[config.mk]
export PLATFORM = ihp-sg13g2
export DESIGN_NAME = pe_cfg_loader
export DESIGN_NICKNAME = d
export VERILOG_FILES = /design/src/rtl/pe_cfg_loader.sv
export SDC_FILE = /design/constraint.sdc
export NUM_CORES = 1
export LEC_CHECK = 0
export ABC_CLOCK_PERIOD_IN_PS = 2500
export BUFFER_PORTS_ARGS = -buffer_cell sg13g2_buf_1
export CORE_ASPECT_RATIO = 1.25
export CORE_MARGIN = 20
export CORE_UTILIZATION = 41
export DETAILED_ROUTE_END_ITERATION = 7
export GPL_ROUTABILITY_DRIVEN = 0
export HOLD_SLACK_MARGIN = 0.06
export SYNTH_ARGS = -nofsm -noshare
export SYNTH_HDL_FRONTEND = slang
export SYNTH_SLANG_ARGS = --single-unit
export TNS_END_PERCENT = 20
[constraint.sdc]
create_clock -name clk -period 2.5 [get_ports clk]
set_input_delay 0.375 -clock clk [delete_from_list [all_inputs] [get_ports clk]]
set_output_delay 0.375 -clock clk [all_outputs]
set_load 0.02 [all_outputs]
[src/rtl/pe_cfg_loader.sv]
// pe_cfg_loader: buffers tagged configuration words per PE and, on go,
// releases them to every PE configure channel in lockstep.
//   clk, reset (async, active-low)
//   in_valid/in_ready/in_pe/in_data : config word stream (accepted in LOAD)
//   go      : start release (sampled in LOAD)
//   cfg_out : N_PE channels of {valid, data}, channel i at [i*(DW+1) +: DW+1]
//   busy    : high while releasing
//   done    : one-cycle pulse when a release (or empty go) completes
//   err     : sticky dropped-word flag
module pe_cfg_loader #(
  parameter int N_PE  = 2,
  parameter int DEPTH = 4,
  parameter int DW    = 32,
  parameter int PEW   = (N_PE > 1) ? $clog2(N_PE) : 1
) (
  input  logic                     clk,
  input  logic                     reset,
  input  logic                     in_valid,
  output logic                     in_ready,
  input  logic [PEW-1:0]           in_pe,
  input  logic [DW-1:0]            in_data,
  input  logic                     go,
  output logic [N_PE*(DW+1)-1:0]   cfg_out,
  output logic                     busy,
  output logic                     done,
  output logic                     err
);

  localparam int CW = $clog2(DEPTH + 1);
  localparam int AW = (DEPTH > 1) ? $clog2(DEPTH) : 1;
  localparam int CH = DW + 1;
  localparam logic [CW-1:0] FULL = CW'(DEPTH);

  typedef enum logic {LOAD, RELEASE} state_t;

  state_t              state;
  logic [DW-1:0]       mem    [N_PE][DEPTH];
  logic [CW-1:0]       cnt    [N_PE];
  logic [CW-1:0]       cnt_nx [N_PE];
  logic [CW-1:0]       idx;
  logic [CW-1:0]       last;
  logic [CW-1:0]       m_nx;
  logic [N_PE-1:0]     hit;
  logic                wr;
  logic                wr_ok;
  logic [N_PE*CH-1:0]  first_word;

  assign in_ready = (state == LOAD);

  // Word 0 is registered on the go edge itself, so a word written on that
  // same edge into an empty channel is bypassed straight from in_data.
  always_comb begin
    wr         = in_valid & in_ready;
    hit        = '0;
    m_nx       = '0;
    first_word = '0;
    for (int unsigned i = 0; i < N_PE; i++) begin
      hit[i]    = wr && (in_pe == PEW'(i)) && (cnt[i] != FULL);
      cnt_nx[i] = cnt[i] + CW'(hit[i]);
      if (cnt_nx[i] > m_nx)
        m_nx = cnt_nx[i];
      if (cnt_nx[i] != '0)
        first_word[i*CH +: CH] = {1'b1, (cnt[i] == '0) ? in_data : mem[i][0]};
    end
    wr_ok = |hit;
  end

  always_ff @(posedge clk) begin
    for (int unsigned i = 0; i < N_PE; i++)
      for (int unsigned j = 0; j < DEPTH; j++)
        if (hit[i] && cnt[i] == CW'(j))
          mem[i][j] <= in_data;
  end

  // idx holds the next word index to present; word 0 goes out on the go edge.
  always_ff @(posedge clk or negedge reset) begin
    if (!reset) begin
      state   <= LOAD;
      idx     <= '0;
      last    <= '0;
      cfg_out <= '0;
      busy    <= 1'b0;
      done    <= 1'b0;
      err     <= 1'b0;
      for (int unsigned i = 0; i < N_PE; i++)
        cnt[i] <= '0;
    end else begin
      done <= 1'b0;
      case (state)
        LOAD: begin
          if (wr && !wr_ok)
            err <= 1'b1;
          for (int unsigned i = 0; i < N_PE; i++)
            cnt[i] <= cnt_nx[i];
          if (go) begin
            if (m_nx != '0) begin
              state   <= RELEASE;
              cfg_out <= first_word;
              busy    <= 1'b1;
              idx     <= CW'(1);
              last    <= m_nx;
            end else begin
              done <= 1'b1;
            end
          end
        end
        RELEASE: begin
          if (idx == last) begin
            state   <= LOAD;
            cfg_out <= '0;
            busy    <= 1'b0;
            done    <= 1'b1;
            for (int unsigned i = 0; i < N_PE; i++)
              cnt[i] <= '0;
          end else begin
            for (int unsigned i = 0; i < N_PE; i++)
              cfg_out[i*CH +: CH] <= (idx < cnt[i]) ? {1'b1, mem[i][idx[AW-1:0]]} : '0;
            idx <= idx + CW'(1);
          end
        end
        default: state <= LOAD;
      endcase
    end
  end

endmodule

==> results of run 1 <==
## layer usage
layer | track usage (%) | up-vias | share of wire [%]
Metal2 | 19.12 | 4697 | 55
Metal4 | 0.07534 | 3 | 1.3
Metal5 | 0 | - | 0.011
Metal3 | 12.27 | 116 | 44
Metal1 | - | 5324 | -
## logic make-up (layout without fill, tap and decap cells)
kind of cell / after synthesis / count (layout) / synth area share, %
multiplexers: 384 / 384 / 27.97
XOR/XNOR: 9 / 9 / 0.4431
AND/OR/NAND/NOR: 127 / 127 / 4.038
other: 1 / 256 / 0.02462
flip-flops: 338 / 338 / 56.17
AO/OA/AOI/OAI: 172 / 172 / 6.559
buffers and inverters: 140 / 363 / 4.801
## Yosys cell counts, types with 5 or more instances
cell | instances | area [um^2]
sg13g2_dfrbpq_1 | 338 | 16560
sg13g2_mux2_1 | 320 | 5806
sg13g2_buf_1 | 103 | 747.5
sg13g2_a22oi_1 | 66 | 716.0
sg13g2_mux4_1 | 64 | 2439
sg13g2_a21oi_1 | 44 | 399.2
sg13g2_nor2_2 | 40 | 435.5
sg13g2_a21oi_2 | 39 | 566.1
sg13g2_nor2_1 | 34 | 246.8
sg13g2_nand2_1 | 15 | 108.9
sg13g2_o21ai_1 | 14 | 127.0
sg13g2_inv_1 | 10 | 54.43
sg13g2_buf_2 | 9 | 81.65
sg13g2_xnor2_1 | 8 | 116.1
sg13g2_buf_16 | 7 | 317.5
sg13g2_nor3_1 | 7 | 63.50
sg13g2_a221oi_1 | 6 | 87.09
sg13g2_buf_8 | 6 | 141.5
sg13g2_buf_4 | 5 | 72.58
sg13g2_nand3_1 | 5 | 45.36
## stage by stage
step | std cells | total power (W)
after global routing | 1649 | 0.02434
after floorplan | 1426 | 0.01665
after global placement | 1591 | 0.01829
after detailed placement | 1591 | 0.01843
after CTS | 1649 | 0.02347
final | 1649 | 0.02334
## worst paths after layout
check | from | to | slack (ns) | cells past startpoint
setup / recovery | cnt[3] | cfg_out[33] | 0.41 | 10
hold / removal | last[0] | last[0] | 0.30 | 2
setup reg to reg | cnt[3] | cfg_out[33] | 0.41 | 10
hold reg to reg | last[0] | last[0] | 0.30 | 2
max in group asynchronous | reset | cfg_out[30] | 1.34 | 4
min in group asynchronous | reset | cfg_out[7] | 0.60 | 2
## worst max-delay path: stages, from the launching register on
cell	delay (ns)
sg13g2_dfrbpq_1	0.20
sg13g2_buf_1	0.17
sg13g2_nand2_1	0.17
sg13g2_nor3_2	0.17
sg13g2_xnor2_1	0.21
sg13g2_nand4_1	0.17
sg13g2_a21o_1	0.34
sg13g2_buf_4	0.18
sg13g2_buf_1	0.16
sg13g2_buf_1	0.13
sg13g2_a21oi_2	0.06
## power by group
part	internal, W	switching (W)
Combinational	0.00346	0.00309
Clock	0.00337	0.00163
Sequential	0.0108	0.000955
Total	0.0177	0.00568
## state kept, by name, indices dropped and copies added (netlist names)
register  cells
last          3
idx           3
cfg_out      66
err           1
state         1
mem         256
busy          1
cnt           6
done          1
## layout make-up
cell class | count | area (um^2) | share of cell area [%]
clock buffers | 58 | 2631 | 7.551
inverters | 10 | 54.43 | 0.1562
multi-input cells | 692 | 11500 | 33.01
flip-flops and latches | 338 | 16560 | 47.52
tie cells | 256 | 1858 | 5.332
repair buffers | 295 | 2241 | 6.431
==> summary by stage, run 1 <==
Run status
The flow ran to the end, and the final reports show no timing, DRC or antenna violations.

Layout
In the final layout, the share of cells above drive strength 1 is 10.37%. Leaving out fill and tap cells, the most frequent cells in the layout are sg13g2_dfrbpq_1 (338), sg13g2_mux2_1 (320), sg13g2_buf_1 (264), sg13g2_tiehi (256), sg13g2_a22oi_1 (66). The signed area change from the synthesized netlist to the final layout is 18.19%.

The total non-filler cell area in the finished layout is 34,840 um^2. At the end of the flow the core is filled with cells to 49.34%. The layout has 3,813 filler cells. In the final design database the tool counted 1,682 nets. 0 antenna diodes ended up in the layout.

The library cell used most frequently in the layout, excluding fill and tap cells, is sg13g2_dfrbpq_1.

CTS
Clock tree synthesis selected as its root buffer the cell sg13g2_buf_16. The total setup buffers inserted after CTS is 0. The clock passes through at most 3 buffers. After clock tree synthesis, the clock-pin slew on the worst setup and hold paths is 0.02 ns. The number of buffers created by CTS is 52. The H-tree generated during clock tree synthesis spans 3 levels. The later pin in the worst-skew pair is clocked with a latency of 0.27 ns.

Counting every sink on the clock net gives 338. Hold repair after CTS inserted 0 buffers. In this run, post-CTS repair resized a total of 0 instances.

The TritonCTS clock tree is done.

Route
The average detailed-routed wire length per instance is 34.04 um. The total Metal3 wirelength after detailed routing is 24,450 um. The number of vias per cell after detailed routing is 6.149. The total via count after detailed routing is 10,140. The routed length on Metal4 is 729 um. Before antenna repair, the detailed router went through 4 iterations. The post-detailed-route DRC marker count is 0. The final wirelength is 56,140 um. The initial detailed-routing violation count is 455. In the final routing, the length of wire on Metal2 measures 30,950 um. In this run the remaining antenna-violating nets after routing total 0.

Yosys
Synthesis inferred 338 register bits. The number of different library cells used by synthesis comes to 36. The mean cell area of the mapped netlist is 25.18 um^2. The synthesized netlist occupies a cell area of 29,480 um^2.

For this run, the number of Yosys warnings is 1. For this run, the register share of the synthesized area comes to 56.17%. Counting every instance in the synthesized netlist gives 1,171. The most instantiated flip-flop cell in the synthesis netlist is sg13g2_dfrbpq_1.

STA
The post-route clock skew is 0.005831 ns. The sum of negative setup slack is 0 ns. The count of final hold-check violations was 0. Setup violations remaining at the end of the flow were counted as 0.

The number of max-fanout violations in the final report is 0. The final-report max-slew violation count is 0. Setup slack on the critical path of the routed design comes to 0.4062 ns. The final critical path takes up 83.75% of the cycle.

Setup repair after global routing left no endpoint under its margin. On the final layout, the worst hold slack is 0.2966 ns. The worst pin sits at a relative slew slack of 70.12%. The fmax is 477.6 MHz. The worst-margin pin slew is 0.7493 ns. The clock period minus final worst setup slack is 2.094 ns.

Global route
The first-pass GRT wire length is 85,260 um. The number of antenna violations at the first check in global routing is 0. The total routing usage reported by global routing is 7.713%. Entering global routing, the biggest net connects 9 pins.

The via count of the first global-routing pass is 11,170. The aggregate global routing overflow is 0.

Floorplan
The starting density of the core is 41.75%. The overall die height is 339.8 um. The die is 279.8 um wide. The floorplan row count is 78.

For this floorplan the total number of well-tap instances is 0. The die covers 95,090 um^2. The region available for standard cell placement spans 70,620 um^2. The boundary pin count is 107.

Worst setup path
STA puts the critical path data required time at 2.64 ns. The data arrival time at the worst-slack endpoint is 2.24 ns. The type of element launching the critical path is a flip-flop. The worst setup path is captured at a flip-flop. The type of the setup path with the least slack is reg -> reg.

Along the worst path, the maximum fanout reaches 8.

Placed design
The half-perimeter wire length of the detailed placement result is 41,650 um. Input and output buffers added on the ports amount to 106. The area of placed instances is 32,210 um^2.

At the placement stage, the worst setup path has a slack of 0.1955 ns.

Job
Max-cap violations in this run came to 0.

Pwr
The maximum ir drop on the vdd rail is 13.11 mV. Power spread over the standard cell area amounts to 669.7 nW/um^2. The static leakage is 2482 nW.

Min path
The class of the most critical hold timing path is reg -> reg.
Note: power is estimated with default switching activity, not from simulation.
==> run 2: changes to the inputs <==
--- a/config.mk
+++ b/config.mk
@@ -5,7 +5,7 @@
 export SDC_FILE = /design/constraint.sdc
 export NUM_CORES = 1
 export LEC_CHECK = 0
-export ABC_CLOCK_PERIOD_IN_PS = 2500
+export ABC_CLOCK_PERIOD_IN_PS = 2100
 export BUFFER_PORTS_ARGS = -buffer_cell sg13g2_buf_1
 export CORE_ASPECT_RATIO = 1.25
 export CORE_MARGIN = 20
==> constraint.sdc (replaced) <==
create_clock -name clk -period 2.1 [get_ports clk]
set_input_delay 0.315 -clock clk [delete_from_list [all_inputs] [get_ports clk]]
set_output_delay 0.315 -clock clk [all_outputs]
set_load 0.02 [all_outputs]
==> summary by stage, run 2 (same netlist as run 1, synthesis figures left out) <==
Run status
The flow ran to the end, and the final reports show no timing, DRC or antenna violations.

Layout
In the final design database the tool counted 1,700 nets. The largest registers in the layout are mem x256, cfg_out x66, cnt x6. The total non-filler cell area in the finished layout is 35,110 um^2.

The top cell types in the final layout, fill and taps aside, are sg13g2_dfrbpq_1 (338), sg13g2_mux2_1 (320), sg13g2_tiehi (256), sg13g2_buf_1 (255), sg13g2_a22oi_1 (66). The register with the most flip-flops in the final layout is mem. The flip-flop count of the largest register after layout is 256. The number of inserted diodes is 0.

Leaving out fill and tap cells, the most frequent cell in the layout is sg13g2_dfrbpq_1. The signed area change from the synthesized netlist to the final layout is 19.10%. The share of cells above drive strength 1 is 11.88%.

Global route
The number of antenna violations at the first check in global routing was 0. In the global route stage, overall resource usage came out at 7.690%. The via count of the first global-routing pass is 11,190.

The pin count of the biggest net entering global routing is 9. The first-pass GRT wire length is 84,970 um. The total overflow left after global routing is 0.

Route
After detailed routing, the number of vias per cell comes to 6.115. The total via count after detailed routing is 10,190. The remaining number of nets flagged by the antenna check after routing is 0.

The final wirelength is 55,960 um. The initial detailed-routing violation count is 442. Dividing the detail-routed wire length by the instance count gives 33.57 um. The detailed-routing iteration count for the pre-antenna-repair pass is 4. The post-detailed-route DRC marker count is 0.

Pwr
The switching portion of total power is 24.32%. Internal power comes to 0.02113 W. The reported net switching power is 0.006792 W. In this run, the combinational gates consume 28.3% of the power. The total power is 0.02793 W.

The static leakage is 2471 nW. Per report_power, the sequential group accounts for 50.2% of the total. For this design the ratio of total power to cell area is 795.3 nW/um^2. The maximum ir drop on the vdd rail is 19.17 mV. Per report_power, the clock group accounts for 21.5% of the total.

Worst setup path
The worst flop-to-flop path endpoint is cfg_out[30]. The most frequent cell on the critical path is sg13g2_buf_1. The critical path required time is 2.24 ns. The critical path goes through nand2b_2 -> or2_1 -> a221oi_1 -> nand4_1 -> a21o_1 -> buf_8 -> buf_2 -> buf_1 -> buf_1 -> nor2_1 -> a21oi_1. The largest incremental delay on the critical path is 0.23 ns. STA classifies the critical path startpoint as a flip-flop. Among all stages on the critical path, the largest delay is contributed by sg13g2_dfrbpq_1.

Together, buffers and inverters on the worst path number 4. The kind of cell with the highest combined delay along the critical path is simple AND/OR/NAND/NOR gates. The number of cells traversed by the worst register-to-register path is 11. Along the worst path, the maximum fanout reaches 8. STA classifies the critical path endpoint as a flip-flop. In this run the critical register-to-register path is launched from state. The critical path in this run is classified as reg -> reg. The data arrival time at the worst-slack endpoint is 2.07 ns.

Setup slack on the worst reg-to-reg path comes out at 0.17 ns.

Floorplan
The flow inserted 0 tap cells. Once the floorplan was initialized, standard cells occupied 41.75% of the core. The overall die height is 339.8 um. The floorplan row count is 78. The overall die area is 95,090 um^2.

In this run the count of I/O pins placed on the die edge is 107. The placeable core area is 70,620 um^2. The die outline width is 279.8 um.

Min path
The min-delay analysis places its worst path in the category in -> reg. The source of the worst hold timing path is in_data[30]. The worst hold path was traced through 2 stages. The terminating pin of the worst hold path is mem[0][62].

STA
Setup repair after global routing left no endpoint under its margin. The number of max-fanout violations in the final report is 0. The count of final hold-check violations was 0. Setup violations remaining at the end of the flow were counted as 0. The worst-margin pin slew is 0.6079 ns. The post-route clock skew is 0.005565 ns. After layout, the worst path uses 91.82% of the clock period. Timing would allow up to 518.6 MHz.

The final-report max-slew violation count is 0. The worst path needs 1.928 ns of the cycle, external delays included. The relative slew slack is 75.76%.

Placed design
The count of port buffers added during placement is 106. Detailed placement finished with a half-perimeter wire length of 42,110 um. The area of placed instances is 32,460 um^2.

CTS
In this run the deepest clock path goes through 3 buffers. The worst-skew pair later-pin latency is 0.27 ns. The clock input transition at the sequential cells of the worst setup and hold paths is 0.03 ns.

The number of buffers created by CTS is 52. The buffer cell driving the clock tree root is sg13g2_buf_16. The total number of clock tree sinks is 338. CTS built an H-tree with a depth of 3. TritonCTS built the clock tree. Buffers inserted to repair hold after CTS numbered 0. Post-CTS repair changed the size of 0 cells.

Job
The tool flagged a number of max-cap violations equal to 0.
==> run 2: through the flow <==
| stage | hold WS (ns) | instances | setup WS [ns] | util (%) | setup TNS (ns) |
|---|---|---|---|---|---|
| floorplan | 0.2701 | 1426 | 0.4405 | - | 0 |
| global placement | 0.2835 | 1605 | 0.1692 | 45.96 | 0 |
| detailed placement | 0.2873 | 1606 | -0.009032 | 45.97 | -0.009032 |
| CTS | 0.2320 | 1664 | 0.1293 | 49.69 | 0 |
| global route | 0.2211 | 1667 | 0.01829 | 49.72 | 0 |
| finish | 0.2668 | 1667 | 0.1717 | 49.72 | 0 |
==> run 2: power by group through the flow <==
| stage | combinational [W] | clock (W) | sequential (W) |
|---|---|---|---|
| global placement | 0.00786 | 0 | 0.0140 |
| floorplan | 0.00585 | 0 | 0.0140 |
| CTS | 0.00799 | 0.00603 | 0.0140 |
| detailed placement | 0.00794 | 0 | 0.0141 |
| global route | 0.00858 | 0.00627 | 0.0143 |
| finish | 0.00790 | 0.00600 | 0.0140 |
==> run 2: area by class of cell <==
class	instances	area (um^2)
tie	256	1858
multi-input combinational	692	11500
fill	3781	35510
sequential	338	16560
timing repair buffer	313	2511
inverter	10	54.43
clock buffer	58	2631
==> run 2: what timing repair did <==
item	4_1_cts	5_1_grt
endpoints found under the hold margin	0	0
setup buffers	0	3
setup endpoints to repair	0	2
==> run 2: worst max-delay path by stage <==
| stage | from | slack [ns] | cells past startpoint | end |
|---|---|---|---|---|
| 6_report | state | 0.17 | 11 | cfg_out[30] |
| 5_1_grt | state | 0.02 | 12 | cfg_out[30] |
| 4_1_cts | cnt[4] | 0.13 | 11 | cfg_out[30] |
| 3_5_place_dp | in_valid | -0.009 | 12 | cfg_out[30] |
| 3_3_place_gp | in_pe | 0.17 | 11 | cfg_out[29] |
| 2_1_floorplan | in_pe | 0.44 | 13 | cfg_out[64] |
==> run 2: routing by layer <==
layer,vias up,global-route usage [%],wire length [um]
Metal2,4730,18.97,30710
Metal5,-,0,0
Metal1,5357,-,-
Metal3,107,12.30,24460
Metal4,0,0.08864,785
==> run 2: worst reg2reg max path, stage by stage, from the launching register on <==
cell	delay [ns]
sg13g2_dfrbpq_1	0.23
sg13g2_nand2b_2	0.18
sg13g2_or2_1	0.20
sg13g2_a221oi_1	0.18
sg13g2_nand4_1	0.17
sg13g2_a21o_1	0.20
sg13g2_buf_8	0.12
sg13g2_buf_2	0.08
sg13g2_buf_1	0.13
sg13g2_buf_1	0.17
sg13g2_nor2_1	0.09
sg13g2_a21oi_1	0.05
